### config.mk
export PLATFORM = asap7
export DESIGN_NAME = pipe_stage_reg
export DESIGN_NICKNAME = d
export VERILOG_FILES = /design/src/rtl/pipe_stage_reg.sv
export SDC_FILE = /design/constraint.sdc
export NUM_CORES = 1
export LEC_CHECK = 0
export ABC_AREA = 0
export BUFFER_PORTS_ARGS = -buffer_cell BUFx2_ASAP7_75t_R
export CAP_MARGIN = 20
export CORE_MARGIN = 1
export CORE_UTILIZATION = 31
export CORNER = BC
export CTS_CLUSTER_SIZE = 28
export DETAILED_ROUTE_END_ITERATION = 12
export GPL_ROUTABILITY_DRIVEN = 0
export PLACE_DENSITY_LB_ADDON = 0.08
export SKIP_LAST_GASP = 1
export SLEW_MARGIN = 20
export SYNTH_ARGS = -nofsm -noshare
export SYNTH_HDL_FRONTEND = slang
export SYNTH_SLANG_ARGS = --single-unit
### constraint.sdc
# times in ps, capacitances in fF
create_clock -name clk -period 160 [get_ports clk]
set_clock_uncertainty 5 [all_clocks]
set_input_delay 16 -clock clk [delete_from_list [all_inputs] [get_ports clk]]
set_output_delay 16 -clock clk [all_outputs]
set_load 2 [all_outputs]
### src/rtl/pipe_stage_reg.sv
// -----------------------------------------------------------------------------
// pipe_stage_reg
//   Inter-stage pipeline register for the MIPS datapath (F/D/E/M/W boundaries).
//   It carries a LANES-wide payload with per-lane instruction valids. A
//   valid/ready handshake controls flow. A flush kills every held beat.
//
// Configuration macro: PIPE_STAGE_REG_SKID_EN
//   defined   : 2-entry skid buffer (EMPTY/BUSY/FULL). in_ready is a flop, so
//               there is no combinational path from out_ready to in_ready.
//               Throughput is one beat per cycle.
//   undefined : single-entry register (EMPTY/BUSY).
//               in_ready = !out_valid | out_ready, which is combinational.
//
// Parameters
//   WIDTH       payload bits per lane
//   LANES       issue lanes per beat (1..4)
//   RESET_DATA  per-lane value of out_data after reset
//
// Ports
//   clk            rising-edge clock
//   reset          asynchronous active-high reset
//   flush          synchronous kill of all held beats (highest priority)
//   in_valid       producer offers a beat
//   in_ready       register accepts a beat this cycle
//   in_lane_valid  per-lane instruction valid of the offered beat
//   in_data        offered payload, lane i at [i*WIDTH +: WIDTH]
//   out_valid      beat presented to consumer
//   out_ready      consumer takes the beat this cycle
//   out_lane_valid per-lane valid of the presented beat (0 when !out_valid)
//   out_data       presented payload
// -----------------------------------------------------------------------------
module pipe_stage_reg #(
  parameter int               WIDTH      = 32,
  parameter int               LANES      = 1,
  parameter logic [WIDTH-1:0] RESET_DATA = '0
) (
  input  logic                   clk,
  input  logic                   reset,
  input  logic                   flush,
  input  logic                   in_valid,
  output logic                   in_ready,
  input  logic [LANES-1:0]       in_lane_valid,
  input  logic [LANES*WIDTH-1:0] in_data,
  output logic                   out_valid,
  input  logic                   out_ready,
  output logic [LANES-1:0]       out_lane_valid,
  output logic [LANES*WIDTH-1:0] out_data
);

  localparam logic [1:0] ST_EMPTY = 2'd0;
  localparam logic [1:0] ST_BUSY  = 2'd1;
  localparam logic [1:0] ST_FULL  = 2'd2;

  logic [1:0]             r_state;
  logic [1:0]             w_state_next;
  logic [LANES*WIDTH-1:0] r_main_data;
  logic [LANES-1:0]       r_main_lv;
  logic [LANES*WIDTH-1:0] w_reset_data;
  logic                   w_accept;
  logic                   w_emit;
  logic                   w_load_main_in;

  // Replicate the per-lane reset value across every lane.
  for (genvar gi = 0; gi < LANES; gi++) begin : g_reset_data
    assign w_reset_data[gi*WIDTH +: WIDTH] = RESET_DATA;
  end

  assign out_valid      = (r_state != ST_EMPTY);
  assign out_lane_valid = out_valid ? r_main_lv : '0;
  assign out_data       = r_main_data;
  assign w_accept       = in_valid & in_ready;
  assign w_emit         = out_valid & out_ready;

`ifdef PIPE_STAGE_REG_SKID_EN
  logic [LANES*WIDTH-1:0] r_skid_data;
  logic [LANES-1:0]       r_skid_lv;
  logic                   r_in_ready;
  logic                   w_load_main_skid;
  logic                   w_load_skid;

  assign in_ready = r_in_ready;

  always_comb begin
    w_state_next     = r_state;
    w_load_main_in   = 1'b0;
    w_load_main_skid = 1'b0;
    w_load_skid      = 1'b0;
    if (flush) begin
      w_state_next = ST_EMPTY;
    end else begin
      case (r_state)
        ST_EMPTY: begin
          if (w_accept) begin
            w_load_main_in = 1'b1;
            w_state_next   = ST_BUSY;
          end
        end
        ST_BUSY: begin
          if (w_accept && w_emit) begin
            w_load_main_in = 1'b1;
          end else if (w_accept) begin
            // The consumer stalled, so park the new beat behind the held one.
            w_load_skid  = 1'b1;
            w_state_next = ST_FULL;
          end else if (w_emit) begin
            w_state_next = ST_EMPTY;
          end
        end
        ST_FULL: begin
          if (w_emit) begin
            w_load_main_skid = 1'b1;
            w_state_next     = ST_BUSY;
          end
        end
        default: w_state_next = ST_EMPTY;
      endcase
    end
  end

  always_ff @(posedge clk or posedge reset) begin
    if (reset) begin
      r_skid_data <= '0;
      r_skid_lv   <= '0;
      r_in_ready  <= 1'b1;
    end else begin
      // in_ready is decided one cycle ahead from the next state.
      r_in_ready <= (w_state_next != ST_FULL);
      if (flush) begin
        r_skid_lv <= '0;
      end else if (w_load_skid) begin
        r_skid_data <= in_data;
        r_skid_lv   <= in_lane_valid;
      end
    end
  end

  always_ff @(posedge clk or posedge reset) begin
    if (reset) begin
      r_main_data <= w_reset_data;
      r_main_lv   <= '0;
    end else if (flush) begin
      r_main_lv <= '0;
    end else if (w_load_main_in) begin
      r_main_data <= in_data;
      r_main_lv   <= in_lane_valid;
    end else if (w_load_main_skid) begin
      r_main_data <= r_skid_data;
      r_main_lv   <= r_skid_lv;
    end
  end
`else
  // The register can take a beat when it is empty or is being drained.
  assign in_ready = (r_state == ST_EMPTY) | out_ready;

  always_comb begin
    w_state_next   = r_state;
    w_load_main_in = 1'b0;
    if (flush) begin
      w_state_next = ST_EMPTY;
    end else if (w_accept) begin
      w_load_main_in = 1'b1;
      w_state_next   = ST_BUSY;
    end else if (w_emit) begin
      w_state_next = ST_EMPTY;
    end
  end

  always_ff @(posedge clk or posedge reset) begin
    if (reset) begin
      r_main_data <= w_reset_data;
      r_main_lv   <= '0;
    end else if (flush) begin
      r_main_lv <= '0;
    end else if (w_load_main_in) begin
      r_main_data <= in_data;
      r_main_lv   <= in_lane_valid;
    end
  end
`endif

  always_ff @(posedge clk or posedge reset) begin
    if (reset) begin
      r_state <= ST_EMPTY;
    end else begin
      r_state <= w_state_next;
    end
  end

endmodule
### asap7_excerpts/config.mk
# From asap7/config.mk (excerpt)
# A value set with ?= is a default, which the design's own settings replace.
export DONT_USE_CELLS          = *x1p*_ASAP7* *xp*_ASAP7*
export DONT_USE_CELLS          += SDF* ICG*
export IO_PLACER_H             ?= M4
export IO_PLACER_V             ?= M5
export MIN_ROUTING_LAYER       ?= M2
export MIN_CLK_ROUTING_LAYER   ?= M4
export MAX_ROUTING_LAYER       ?= M7
### asap7_excerpts/tech.lef
# From asap7/lef/asap7_tech_1x_201209.lef (excerpt)
LAYER M1
  TYPE ROUTING ;
  DIRECTION VERTICAL ;
  PITCH 0.036 ;
  WIDTH 0.018 ;
END M1
LAYER M2
  TYPE ROUTING ;
  DIRECTION HORIZONTAL ;
  WIDTH 0.018 ;
  PITCH 0.045 0.036 ;
END M2
LAYER M3
  TYPE ROUTING ;
  DIRECTION VERTICAL ;
  PITCH 0.036 ;
  WIDTH 0.018 ;
END M3
LAYER M4
  TYPE ROUTING ;
  DIRECTION HORIZONTAL ;
  PITCH 0.048 ;
  WIDTH 0.024 ;
END M4
LAYER M5
  TYPE ROUTING ;
  DIRECTION VERTICAL ;
  PITCH 0.048 ;
  WIDTH 0.024 ;
END M5
LAYER M6
  TYPE ROUTING ;
  DIRECTION HORIZONTAL ;
  PITCH 0.064 ;
  WIDTH 0.032 ;
END M6
LAYER M7
  TYPE ROUTING ;
  DIRECTION VERTICAL ;
  PITCH 0.064 ;
  WIDTH 0.032 ;
  TYPE ROUTING ;
  DIRECTION VERTICAL ;
END M7
# From asap7/lef/asap7sc7p5t_28_R_1x_220121a.lef (excerpt)
SITE asap7sc7p5t
  CLASS CORE ;
  SIZE 0.054 BY 0.270 ;
END asap7sc7p5t
### asap7_excerpts/setRC.tcl
# From asap7/setRC.tcl (excerpt)
# kohm/um and fF/um, for estimates until the routed wires are extracted.
set_layer_rc -layer M2 -resistance 4.62311E-02 -capacitance 1.84542E-01
set_layer_rc -layer M3 -resistance 3.63251E-02 -capacitance 1.53955E-01
set_layer_rc -layer M4 -resistance 2.03083E-02 -capacitance 1.89434E-01
set_layer_rc -layer M5 -resistance 1.93005E-02 -capacitance 1.71593E-01
set_layer_rc -layer M6 -resistance 1.18619E-02 -capacitance 1.76146E-01
set_layer_rc -layer M7 -resistance 1.25311E-02 -capacitance 1.47030E-01
set_wire_rc -signal -resistance 3.23151E-02 -capacitance 1.73323E-01
set_wire_rc -clock -resistance 5.13971E-02 -capacitance 1.44549E-01
### asap7_excerpts/cells.lib
/* Parts of the Liberty data used for synthesis and timing (excerpt, values as in the source).
   Cells: for some kinds of gate, the type with the most instances after synthesis of run 1. It also
   covers part of the worst setup path after synthesis of run 1. Some of that path's arcs have their
   delay table, in full. Further tables are examples, with their first few index points only. Units
   and nominal conditions, the same in each file, are given once. Everything else is left out. */
/* asap7/lib/NLDM/asap7sc7p5t_INVBUF_RVT_FF_nldm_220122.lib.gz */
library (asap7sc7p5t_INVBUF_RVT_FF_nldm_211120) {
  delay_model : table_lookup;
  capacitive_load_unit (1,ff);
  leakage_power_unit : "1pW";
  time_unit : "1ps";
  voltage_unit : "1V";
  nom_temperature : 0;
  nom_voltage : 0.77;
  operating_conditions (PVT_0P77V_0C) {
    process : 1;
    temperature : 0;
    voltage : 0.77;
  }
  lu_table_template (delay_template_7x7_x1) {
    variable_1 : input_net_transition;
    variable_2 : total_output_net_capacitance;
  }
  cell (BUFx3_ASAP7_75t_R) {
    area : 0.08748;
    leakage_power () {
      value : 130.465;
    }
    pin (Y) {
      direction : output;
      function : "A";
      max_capacitance : 92.16;
      timing () {
        related_pin : "A";
        timing_sense : positive_unate;
        timing_type : combinational;
        cell_rise (delay_template_7x7_x1) {
          index_1 ("5, 10, 20, 40, 80, 160, 320");
          index_2 ("1.44, 2.88, 5.76, 11.52, 23.04, 46.08, 92.16");
          values ( \
            "11.5991, 13.2707, 16.1685, 21.4832, 31.7658, 52.1587, 92.8633", \
            "13.1278, 14.7776, 17.6644, 22.9715, 33.2555, 53.6453, 94.3518", \
            "15.8255, 17.495, 20.3944, 25.6585, 35.9459, 56.3511, 97.0527", \
            "19.397, 21.1285, 24.0605, 29.4169, 39.6587, 60.0748, 100.767", \
            "24.01, 25.8579, 28.8689, 34.2457, 44.549, 64.9698, 105.804", \
            "29.7434, 31.8028, 35.0564, 40.4207, 50.6544, 71.1613, 111.883", \
            "36.184, 38.5544, 42.1955, 48.0169, 58.3653, 78.6883, 119.356" \
          );
        }
      }
    }
    pin (A) {
      direction : input;
      capacitance : 0.693513;
    }
  }
  cell (INVx1_ASAP7_75t_R) {
    area : 0.04374;
    leakage_power () {
      value : 32.6162;
    }
    pin (Y) {
      direction : output;
      function : "!A";
      max_capacitance : 46.08;
    }
    pin (A) {
      direction : input;
      capacitance : 0.683716;
    }
  }
}
/* asap7/lib/NLDM/asap7sc7p5t_OA_RVT_FF_nldm_211120.lib.gz */
library (asap7sc7p5t_OA_RVT_FF_nldm_211120) {
  lu_table_template (delay_template_7x7_x1) {
    variable_1 : input_net_transition;
    variable_2 : total_output_net_capacitance;
  }
  power_lut_template (power_template_7x7_x1) {
    variable_1 : input_transition_time;
    variable_2 : total_output_net_capacitance;
  }
  cell (OA21x2_ASAP7_75t_R) {
    area : 0.10206;
    leakage_power () {
      value : 118.393;
    }
    pin (Y) {
      direction : output;
      function : "(A1 * B) + (A2 * B)";
      max_capacitance : 92.16;
      internal_power () {
        related_pin : "B";
        when : "(!A1 * A2)";
        rise_power (power_template_7x7_x1) {
          index_1 ("5, 10");
          index_2 ("1.44, 2.88, 5.76");
          values ( \
            "0.2211, 0.231332, 0.242734", \
            "0.215092, 0.224645, 0.236653" \
          );
        }
      }
    }
    pin (A1) {
      direction : input;
      capacitance : 0.618357;
    }
    pin (A2) {
      direction : input;
      capacitance : 0.64849;
    }
    pin (B) {
      direction : input;
      capacitance : 0.636321;
    }
  }
  cell (OAI21x1_ASAP7_75t_R) {
    area : 0.11664;
    pin (Y) {
      direction : output;
      function : "(!A1 * !A2) + (!B)";
      max_capacitance : 46.08;
      timing () {
        related_pin : "A1";
        timing_sense : negative_unate;
        timing_type : combinational;
        cell_rise (delay_template_7x7_x1) {
          index_1 ("5, 10, 20, 40, 80, 160, 320");
          index_2 ("0.72, 1.44, 2.88, 5.76, 11.52, 23.04, 46.08");
          values ( \
            "7.6241, 9.54004, 13.247, 20.5936, 35.1885, 64.3767, 122.719", \
            "9.12952, 11.0154, 14.7337, 22.0504, 36.7651, 65.9289, 124.215", \
            "11.6419, 13.9745, 17.9575, 25.3339, 39.8842, 68.9281, 127.262", \
            "15.0582, 18.0923, 23.2044, 31.831, 46.4458, 75.3441, 133.735", \
            "19.9028, 23.8258, 30.5066, 41.588, 58.9753, 88.3953, 146.111", \
            "27.3357, 32.2726, 40.6349, 55.1452, 78.124, 113.971, 172.629", \
            "39.0794, 45.3435, 56.0742, 74.0835, 104.022, 150.002, 223.298" \
          );
        }
      }
    }
    pin (A1) {
      direction : input;
      capacitance : 1.23921;
    }
    pin (A2) {
      direction : input;
      capacitance : 1.07892;
    }
    pin (B) {
      direction : input;
      capacitance : 1.37889;
    }
  }
}
/* asap7/lib/NLDM/asap7sc7p5t_SIMPLE_RVT_FF_nldm_211120.lib.gz */
library (asap7sc7p5t_SIMPLE_RVT_FF_nldm_250407) {
  lu_table_template (delay_template_7x7) {
    variable_1 : input_net_transition;
    variable_2 : total_output_net_capacitance;
  }
  cell (OR3x1_ASAP7_75t_R) {
    area : 0.08748;
    cell_leakage_power : 72.8067;
    leakage_power () {
      value : 72.8067;
    }
    pin (Y) {
      direction : output;
      function : "(A) + (B) + (C)";
      max_capacitance : 46.08;
      timing () {
        related_pin : "C";
        timing_sense : positive_unate;
        timing_type : combinational;
        cell_rise (delay_template_7x7) {
          index_1 ("5, 10, 20, 40, 80, 160, 320");
          index_2 ("0.72, 1.44, 2.88, 5.76, 11.52, 23.04, 46.08");
          values ( \
            "10.8984, 13.0172, 16.9539, 24.597, 39.7322, 69.8969, 130.182", \
            "12.4113, 14.5187, 18.4588, 26.1108, 41.2496, 71.4242, 131.708", \
            "14.7393, 16.8763, 20.8382, 28.5118, 43.6501, 73.8288, 134.117", \
            "17.8005, 19.9272, 23.8788, 31.6035, 46.7855, 76.967, 137.253", \
            "21.6084, 23.808, 27.7813, 35.4523, 50.6587, 80.9471, 141.223", \
            "25.9716, 28.3187, 32.3584, 40.0004, 55.161, 85.4312, 145.828", \
            "30.2897, 32.9938, 37.2937, 44.9949, 60.1858, 90.4715, 150.883" \
          );
        }
      }
    }
    pin (A) {
      direction : input;
      capacitance : 0.653695;
    }
    pin (B) {
      direction : input;
      capacitance : 0.613187;
    }
    pin (C) {
      direction : input;
      capacitance : 0.646268;
    }
  }
}
/* asap7/lib/NLDM/asap7sc7p5t_SEQ_RVT_FF_nldm_220123.lib */
library (asap7sc7p5t_SEQ_RVT_FF_nldm_220123) {
  power_lut_template (passive_power_template_7x1) {
    variable_1 : input_transition_time;
  }
  cell (DFFASRHQNx1_ASAP7_75t_R) {
    area : 0.37908;
    leakage_power () {
      value : 190.671;
    }
    pin (QN) {
      direction : output;
      function : "IQN";
      max_capacitance : 46.08;
    }
    pin (CLK) {
      direction : input;
      capacitance : 0.503152;
      internal_power () {
        when : "(!D * !RESETN * !SETN * !QN)";
        rise_power (passive_power_template_7x1) {
          index_1 ("5, 10");
          values ( \
            "0.3345, 0.32966" \
          );
        }
      }
    }
    pin (D) {
      direction : input;
      capacitance : 0.623429;
    }
    pin (RESETN) {
      direction : input;
      capacitance : 0.802909;
    }
    pin (SETN) {
      direction : input;
      capacitance : 1.16446;
    }
    ff (IQN,IQNN) {
      clear : "!SETN";
      clocked_on : "CLK";
      next_state : "!D";
      preset : "!RESETN";
    }
  }
}
### Cells and area after synthesis of run 1, for the excerpt's cell types

Cells by type
* INVx1: count 36, area of all instances 1.575 um^2
* DFFASRHQNx1: count 34, area of all instances 12.889 um^2
* OA21x2: count 32, area of all instances 3.266 um^2
* OR3x1: count 32, area of all instances 2.799 um^2
* BUFx3: count 6, area of all instances 0.525 um^2
* OAI21x1: count 1, area of all instances 0.117 um^2
* types not in the excerpt (8): count 13, area of all instances 1.123 um^2
* all cells: count 154, area of all instances 22.293 um^2

### Cell delays on the worst setup path before layout of run 1

OpenSTA, ideal clock, no wires.

* path type: register to register
* launch clock arrival: 0.0 ps

Arcs
* DFFASRHQNx1: arc CLK -> QN, edges rise -> fall, slew at the input 0.0 ps, load 3.57 fF, arc delay 47.5 ps, arrival at the output 47.5 ps
* OAI21x1: arc A1 -> Y, edges fall -> rise, slew at the input 30.1 ps, load 6.21 fF, arc delay 29.8 ps, arrival at the output 77.3 ps
* BUFx3: arc A -> Y, edges rise -> rise, slew at the input 44.2 ps, load 6.33 fF, arc delay 25.1 ps, arrival at the output 102.4 ps
* OR3x1: arc C -> Y, edges rise -> rise, slew at the input 16.6 ps, load 0.64 fF, arc delay 13.7 ps, arrival at the output 116.1 ps
* OA21x2: arc B -> Y, edges rise -> rise, slew at the input 6.7 ps, load 0.62 fF, arc delay 15.1 ps, arrival at the output 131.2 ps

* data arrival time: 131.2 ps
* required time: 140.3 ps
* slack: 9.2 ps

==> impl_metrics.env, run 1 <==
export IMPL_status="complete, no violations"
export IMPL_worst_r2r_setup_slack_ps=2
export IMPL_finalSetupTns_ps=0
export IMPL_worst_pin_slew_ps=82.3
export IMPL_dieArea_sq_um=110
export IMPL_cp_end_kind="register"
export IMPL_wire_per_inst_um=1.43
export IMPL_clock_sinks=34
export IMPL_synthCells=154
export IMPL_p_leak_nw=16.2
export IMPL_gr_total_overflow=0
export IMPL_detail_route_antenna_nets=0
export IMPL_cts_tree="built"
export IMPL_hpwl_um=370
export IMPL_drt_total_wl_um=522
export IMPL_start_kind="register"
export IMPL_crit_start="r_state[0]$_DFFE_PP0P_"
export IMPL_finalCritPeriodShare_pct=98.7
export IMPL_synth_avg_cell_area_sq_um=0.145
export IMPL_wl_m2_um=201
export IMPL_clkTransAtPathRegs_ps=22
export IMPL_syn_to_final_growth_pct=53.8
export IMPL_hold_ws_ps=6.17
export IMPL_ys_ff_latch=34
export IMPL_nNetsFinal=339
export IMPL_critPathTopFamily="flip-flops"
export IMPL_final_common_cell="BUFx2"
export IMPL_grt_pass1_wl_um=851
export IMPL_power_density_mw_per_mm2=23300
export IMPL_coreArea_sq_um=70.5
export IMPL_finalSetupViolCount=0
export IMPL_cts_buffer_depth=2
export IMPL_synth_seq_area_share_pct=57.8
export IMPL_dp_cells=318
export IMPL_cts_root_buf="BUFx2"
export IMPL_fp_dieH_um=10.5
export IMPL_max_stage_delay_ps=46
export IMPL_die_w_um=10.5
export IMPL_grt_pass1_vias=1929
export IMPL_stdcell_count=364
export IMPL_worst_ep_required_time_ps=180
export IMPL_via_per_inst=5.16
export IMPL_final_cell_mix="BUFx2, INVx1, DFFASRHQNx1, TIEHIx1"
export IMPL_fmax_mhz=6330
export IMPL_nFillCells=404
export IMPL_worstHoldPathType="in2reg"
export IMPL_wl_m4_um=53
export IMPL_regToRegStartpoint="r_state[0]$_DFFE_PP0P_"
export IMPL_critPathKind="reg2reg"
export IMPL_syn_area_sq_um=22.3
export IMPL_place_ws_ps=16.4
export IMPL_wl_m3_um=236
export IMPL_maxSlewViolCount=0
export IMPL_routed_via_count=1880
export IMPL_rsz0062_at_grt="true"
export IMPL_cts_buffers=5
export IMPL_arrival_ps=178
export IMPL_htree_levels=2
export IMPL_setup_slack_ps=2.11
export IMPL_cp_endpoint="out_data[30]$_DFFE_PP0P_"
export IMPL_synth_distinct_cells=14
export IMPL_portBuffers=72
export IMPL_dpl_cell_area_sq_um=30.9
export IMPL_r2r_end="out_data[30]$_DFFE_PP0P_"
export IMPL_insertion_delay_ps=37
export IMPL_relSlewSlack_pct=74.3
export IMPL_drive_above_1_share_pct=53.0
export IMPL_initial_core_util_pct=31.6
export IMPL_worst_path_most_repeated_cell="BUFx3"
export IMPL_worstPathCellList="BUFx3, OAI21x1, BUFx3, OR3x1, OA21x2"
export IMPL_grt_max_degree=35
export IMPL_reg2reg_depth=5
export IMPL_finalHoldViolCount=0
export IMPL_diodes=0
export IMPL_irDropWorstVdd_v=0.00444
export IMPL_first_pass_iters=2
export IMPL_pin_count=73
export IMPL_path_depth=5
export IMPL_p_total_mw=0.797
export IMPL_max_cap_violations=0
export IMPL_post_route_min_period_ps=158
export IMPL_drt_iter0_markers=8
export IMPL_crit_buf_inv=2
export IMPL_groute_usage_overall_pct=6.12
export IMPL_synth_warnings=1
export IMPL_cp_max_fo=13
export IMPL_drcViolationCount=0
export IMPL_slowest_stage="DFFASRHQNx1"
export IMPL_postLayoutCellArea_sq_um=34.3
export IMPL_core_rowCount=31
export IMPL_utilization_pct=48.6
==> state kept, by name (all words and copies together), names as in the netlist <==
signal / cells
r_state: 1
out_data: 32
r_main_lv: 1
==> synth_stat cells <==
library cell | n | share of area, %
OAI21x1 | 1 | 0.52
NOR2x1 | 2 | 0.78
DFFASRHQNx1 | 34 | 58
BUFx3 | 6 | 2.4
OR3x1 | 32 | 13
AND4x1 | 1 | 0.46
AO21x1 | 1 | 0.39
INVx1 | 36 | 7.1
OR2x2 | 1 | 0.39
AOI21x1 | 1 | 0.52
BUFx2 | 5 | 1.6
NOR2x2 | 1 | 0.65
TIEHIx1 | 1 | 0.20
OA21x2 | 32 | 15
==> metal layers <==
metal  vias to the layer above  share of wire, %  global-route usage [%]
M1                         742                 -                       -
M4                          46                10                    2.90
M5                           0               6.1                    2.56
M6                           0                 0                       0
M3                         119                45                    12.1
M7                           -                 0                       0
M2                         973                39                    12.6
==> kinds of logic after synthesis <==
kind of cell / after synthesis / synth area share, %
buf+inv: 47 / 11.1
simple gates: 37 / 14.8
compound gates: 35 / 16.1
flops: 34 / 57.8
other cells: 1 / 0.196
==> where the power goes <==
group | leakage [nW] | switching (mW) | internal (mW)
registers | 4.15 | 0.0146 | 0.342
clock network | 0.353 | 0.107 | 0.0613
logic | 11.7 | 0.130 | 0.143
==> worst register-to-register path, stage delays in order (launching register included) <==
cell and delay, ps:
DFFASRHQNx1 46, BUFx3 17, OAI21x1 18, BUFx3 26, OR3x1 19, OA21x2 16
==> area by class of cell <==
| type | instances | area (sq um) | area share [%] |
|---|---|---|---|
| flip-flops and latches | 34 | 12.9 | 37.6 |
| repair buffers | 118 | 9.04 | 26.4 |
| multi-input cells | 72 | 6.90 | 20.1 |
| well taps | 62 | 1.81 | 5.27 |
| inverters | 36 | 1.57 | 4.59 |
| tie cells | 34 | 1.49 | 4.34 |
| clock buffers | 7 | 0.510 | 1.49 |
| clock inverters | 1 | 0.0729 | 0.213 |
==> worst min path at each step <==
stage / from / endpoint / cells past startpoint
6_report: flush / r_state[0]$_DFFE_PP0P_ / 3
2_1_floorplan: in_valid / r_state[0]$_DFFE_PP0P_ / 2
3_3_place_gp: in_valid / r_state[0]$_DFFE_PP0P_ / 3
4_1_cts: out_ready / r_state[0]$_DFFE_PP0P_ / 4
3_5_place_dp: in_valid / r_state[0]$_DFFE_PP0P_ / 3
5_1_grt: in_lane_valid / r_main_lv$_DFFE_PP0P_ / 4
==> repair_timing <==
action,in CTS,in global routing
gates resized for setup,0,1
endpoints found under the hold margin,62,0
hold buffers,37,0
setup endpoints to repair,1,21
pin swaps,0,1
gates cloned,0,0
setup buffers,1,0
Note: power is estimated with default switching activity, not from simulation.
==> run 2, diff against run 1 <==
Settings changed: CORE_UTILIZATION 31 to 46.
==> impl_metrics.env, run 2 (synthesis results as in run 1) <==
export IMPL_drt_total_wl_um=501
export IMPL_finalCritPeriodShare_pct=98.2
export IMPL_arrival_ps=176
export IMPL_grt_pass1_vias=1886
export IMPL_slowest_stage="DFFASRHQNx1"
export IMPL_cts_root_buf="BUFx2"
export IMPL_grt_max_degree=35
export IMPL_rsz0062_at_grt="true"
export IMPL_cts_tree="built"
export IMPL_post_route_min_period_ps=157
export IMPL_worst_ep_required_time_ps=179
export IMPL_crit_buf_inv=2
export IMPL_cts_buffer_depth=2
export IMPL_cts_buffers=5
export IMPL_grt_pass1_wl_um=821
export IMPL_nNetsFinal=340
export IMPL_fmax_mhz=6370
export IMPL_initial_core_util_pct=47.8
export IMPL_status="complete, no violations"
export IMPL_finalHoldViolCount=0
export IMPL_hpwl_um=350
export IMPL_worstHoldPathType="in2reg"
export IMPL_first_pass_iters=2
export IMPL_utilization_pct=72.6
export IMPL_pin_count=73
export IMPL_drive_above_1_share_pct=53.0
export IMPL_relSlewSlack_pct=75.8
export IMPL_clock_sinks=34
export IMPL_routed_via_count=1932
export IMPL_p_leak_nw=16.2
export IMPL_stdcell_count=352
export IMPL_start_kind="register"
export IMPL_largest_reg_flops=32
export IMPL_max_cap_violations=0
export IMPL_worstPathCellList="BUFx3, OAI21x1, NOR2x2, BUFx6f, OA21x2"
export IMPL_groute_usage_overall_pct=8.23
export IMPL_portBuffers=72
export IMPL_wl_m2_um=167
export IMPL_detail_route_antenna_nets=0
export IMPL_final_common_cell="BUFx2"
export IMPL_cp_end_kind="register"
export IMPL_regArea_sq_um=12.9
export IMPL_wl_m4_um=68
export IMPL_wl_m3_um=233
export IMPL_die_w_um=8.96
export IMPL_gr_total_overflow=0
export IMPL_wire_per_inst_um=1.42
export IMPL_critPathKind="reg2reg"
export IMPL_dp_cells=306
export IMPL_drt_iter0_markers=26
export IMPL_coreArea_sq_um=46.7
export IMPL_cp_max_fo=32
export IMPL_power_density_mw_per_mm2=23200
export IMPL_insertion_delay_ps=37
export IMPL_dieArea_sq_um=80.3
export IMPL_max_stage_delay_ps=45
export IMPL_diodes=0
export IMPL_maxSlewViolCount=0
export IMPL_syn_to_final_growth_pct=52.0
export IMPL_core_rowCount=25
export IMPL_irDropWorstVdd_v=0.00467
export IMPL_via_per_inst=5.49
export IMPL_multi_input_area_sq_um=6.90
export IMPL_final_cell_mix="BUFx2, INVx1, DFFASRHQNx1, TIEHIx1"
export IMPL_fp_dieH_um=8.96
export IMPL_nFillCells=279
export IMPL_critPathTopFamily="flip-flops"
export IMPL_drcViolationCount=0
export IMPL_worst_pin_slew_ps=77.3
export IMPL_htree_levels=2
export IMPL_hold_ws_ps=6.76
export IMPL_finalSetupViolCount=0
export IMPL_clkTransAtPathRegs_ps=22
-- run 2: cell types whose count changed in the layout (fill, tap and decap cells not counted) --
cell    previous run  this run
INVx3              1         0
BUFx3              5         7
BUFx6f             5         4
-- run 2: layout make-up --
class	instances	share of cell area (%)
Inverter	36	4.65
Sequential cell	34	38.0
Clock buffer	7	1.51
Tie cell	34	4.39
Tap cell	50	4.30
Multi-Input combinational cell	72	20.4
Timing Repair Buffer	119	26.8
-- run 2: layer usage --
metal / vias up / track usage, % / part of all wire, %
M1: 743 / - / -
M5: 0 / 3.30 / 6.4
M7: - / 0 / 0
M3: 143 / 16.2 / 47
M6: 0 / 0 / 0
M4: 45 / 4.98 / 14
M2: 1001 / 16.0 / 33
-- run 2: worst reg2reg max path, stage delays in order, from the launching register on --
cell	delay [ps]
DFFASRHQNx1	45
BUFx3	15
OAI21x1	16
NOR2x2	11
BUFx6f	23
OA21x2	28
-- run 2: worst paths after layout --
check	slack (ps)	start	to	cells past startpoint
min in group asynchronous	9	reset	out_data[22]$_DFFE_PP0P_	4
setup reg to reg	3	r_state[0]$_DFFE_PP0P_	out_data[6]$_DFFE_PP0P_	5
hold / removal	7	in_lane_valid	r_main_lv$_DFFE_PP0P_	4
max in group asynchronous	120	reset	out_data[12]$_DFFE_PP0P_	4
hold reg to reg	44	out_data[31]$_DFFE_PP0P_	out_data[31]$_DFFE_PP0P_	2
setup / recovery	3	r_state[0]$_DFFE_PP0P_	out_data[6]$_DFFE_PP0P_	5
-- run 2: power by group --
part / internal (mW) / switching, mW
clock network: 0.0581 / 0.0996
registers: 0.342 / 0.0151
logic: 0.143 / 0.130
-- run 2: metrics by stage --
stage | worst slack (ps) | setup TNS [ps] | area [sq um] | total power, mW
3_5_place_dp | 18.5 | 0 | 30.5 | 0.617
6_report | 2.91 | 0 | 33.9 | 0.788
3_3_place_gp | 19.9 | 0 | 30.5 | 0.616
4_1_cts | 1.40 | 0 | 33.8 | 0.791
2_1_floorplan | 9.16 | 0 | 23.7 | 0.525
5_1_grt | -0.542 | -0.542 | 33.9 | 0.812
-- run 2: timing repair --
action	CTS	global route
hold buffers	37	0
pin swaps	0	1
endpoints found under the hold margin	54	0
gates resized for setup	0	1
endpoints found under the setup margin	1	1
setup buffers	1	1
==> run 3, diff against run 2 <==
Settings changed: PLACE_DENSITY_LB_ADDON 0.08 to 0.25.
==> impl_metrics.env, run 3 (synthesis results as in run 1) <==
export IMPL_drt_iter0_markers=30
export IMPL_wire_per_inst_um=1.45
export IMPL_first_pass_iters=2
export IMPL_die_w_um=8.96
export IMPL_htree_levels=2
export IMPL_grt_pass1_vias=1842
export IMPL_final_common_cell="BUFx2"
export IMPL_post_route_min_period_ps=158
export IMPL_fp_dieH_um=8.96
export IMPL_gr_total_overflow=0
export IMPL_fmax_mhz=6320
export IMPL_pin_count=73
export IMPL_worst_pin_slew_ps=76.4
export IMPL_power_density_mw_per_mm2=25200
export IMPL_relSlewSlack_pct=76.1
export IMPL_syn_to_final_growth_pct=52.0
export IMPL_groute_usage_overall_pct=8.27
export IMPL_largest_reg_flops=32
export IMPL_maxSlewViolCount=0
export IMPL_clock_power_share_pct=26.6
export IMPL_intPower_mw=0.597
export IMPL_grt_max_degree=35
export IMPL_drt_total_wl_um=509
export IMPL_cp_end_kind="output pin"
export IMPL_max_cap_violations=0
export IMPL_drive_above_1_share_pct=52.7
export IMPL_cts_buffers=5
export IMPL_grt_pass1_wl_um=819
export IMPL_via_per_inst=5.43
export IMPL_worst_ep_required_time_ps=139
export IMPL_cts_tree="built"
export IMPL_portBuffers=72
export IMPL_finalCritPeriodShare_pct=98.9
export IMPL_max_stage_delay_ps=49
export IMPL_start_kind="register"
export IMPL_p_leak_nw=16.3
export IMPL_finalHoldViolCount=0
export IMPL_worstHoldPathType="in2reg"
export IMPL_detail_route_antenna_nets=0
export IMPL_cts_buffer_depth=2
export IMPL_critPathKind="reg2out"
export IMPL_p_total_mw=0.854
export IMPL_worst_path_most_repeated_cell="BUFx3"
export IMPL_irDropWorstVdd_v=0.00548
export IMPL_insertion_delay_ps=37
export IMPL_status="complete, no violations"
export IMPL_finalSetupViolCount=0
export IMPL_cts_root_buf="BUFx2"
export IMPL_hold_depth=4
export IMPL_clkTransAtPathRegs_ps=23
export IMPL_dieArea_sq_um=80.3
export IMPL_drcViolationCount=0
export IMPL_hpwl_um=344
export IMPL_diodes=0
export IMPL_coreArea_sq_um=46.7
export IMPL_rsz0062_at_grt="true"
export IMPL_clock_sinks=34
export IMPL_hold_ws_ps=5.98
export IMPL_reg2reg_depth=4
export IMPL_comb_power_share_pct=31.6
export IMPL_initial_core_util_pct=47.8
export IMPL_switchingPower_mw=0.256
export IMPL_slowest_stage="DFFASRHQNx1"
export IMPL_worstPathCellList="BUFx3, OR2x2, BUFx3"
export IMPL_core_rowCount=25
export IMPL_routed_via_count=1899
export IMPL_arrival_ps=137
export IMPL_nNetsFinal=337
export IMPL_cp_max_fo=3
export IMPL_final_cell_mix="BUFx2, INVx1, DFFASRHQNx1, TIEHIx1"
export IMPL_seq_power_share_pct=41.8
export IMPL_p_sw_share_pct=30.0
## run 3: changes by cell type in the layout (fill, tap and decap cells not counted)
cell,before,now
BUFx12,0,1
BUFx2,115,113
BUFx3,7,5
BUFx4f,0,1
BUFx6f,4,2
BUFx8,0,1
INVx4,0,1
## run 3: area by class of cell
cell class / count / area, sq um
Clock buffer: 7 / 0.773
Sequential cell: 34 / 12.9
Fill cell: 242 / 12.8
Tie cell: 34 / 1.49
Tap cell: 50 / 1.46
Inverter: 36 / 1.57
Clock inverter: 1 / 0.0875
Multi-Input combinational cell: 72 / 6.90
Timing Repair Buffer: 116 / 8.72
## run 3: what timing repair did
| action | CTS | global route |
|---|---|---|
| resized for setup | 1 | 1 |
| setup endpoints to repair | 1 | 2 |
| hold endpoints to repair | 68 | 0 |
| setup buffers | 1 | 0 |
| pin swaps | 1 | 0 |
| hold buffers | 37 | 0 |
## run 3: power by group through the flow
stage | clock network [mW] | logic, mW | registers, mW
detailed placement | 0 | 0.248 | 0.365
floorplan | 0 | 0.160 | 0.364
global route | 0.239 | 0.283 | 0.359
CTS | 0.231 | 0.270 | 0.357
global placement | 0 | 0.247 | 0.365
finish | 0.227 | 0.270 | 0.357
## run 3: critical path, delay by kind of cell (launching register included)
| kind | cells | cell delay [ps] |
|---|---|---|
| and+or+nand+nor | 1 | 18 |
| DFF | 1 | 49 |
| buffers and inverters | 2 | 33 |
## run 3: metrics by stage
stage	instances	area, sq um	worst slack (ps)	util [%]	setup TNS (ps)
2_1_floorplan	187	23.7	9.16	-	0
3_3_place_gp	304	30.2	15.0	64.7	0
3_5_place_dp	304	30.2	12.3	64.7	0
4_1_cts	350	33.9	0.691	72.6	0
5_1_grt	350	33.9	-4.15	72.6	-4.15
6_report	350	33.9	1.78	72.6	0
## run 3: path summary, 6_finish.rpt
check	slack, ps	from	endpoint
setup / recovery	2	r_state[0]$_DFFE_PP0P_	in_ready
hold / removal	6	in_lane_valid	r_main_lv$_DFFE_PP0P_
setup reg to reg	10	r_state[0]$_DFFE_PP0P_	out_data[29]$_DFFE_PP0P_
hold reg to reg	44	out_data[25]$_DFFE_PP0P_	out_data[25]$_DFFE_PP0P_
max in group asynchronous	122	reset	out_data[19]$_DFFE_PP0P_
min in group asynchronous	7	reset	out_data[9]$_DFFE_PP0P_
## run 3: per-layer routing
layer,routed length [um],track usage [%],part of all wire (%),vias up
M2,159,16.1,31,982
M3,237,15.7,47,133
M5,44,4.67,8.6,0
M4,67,4.46,13,46
M1,-,-,-,738
M7,0,0,0,-
M6,0,0,0,0
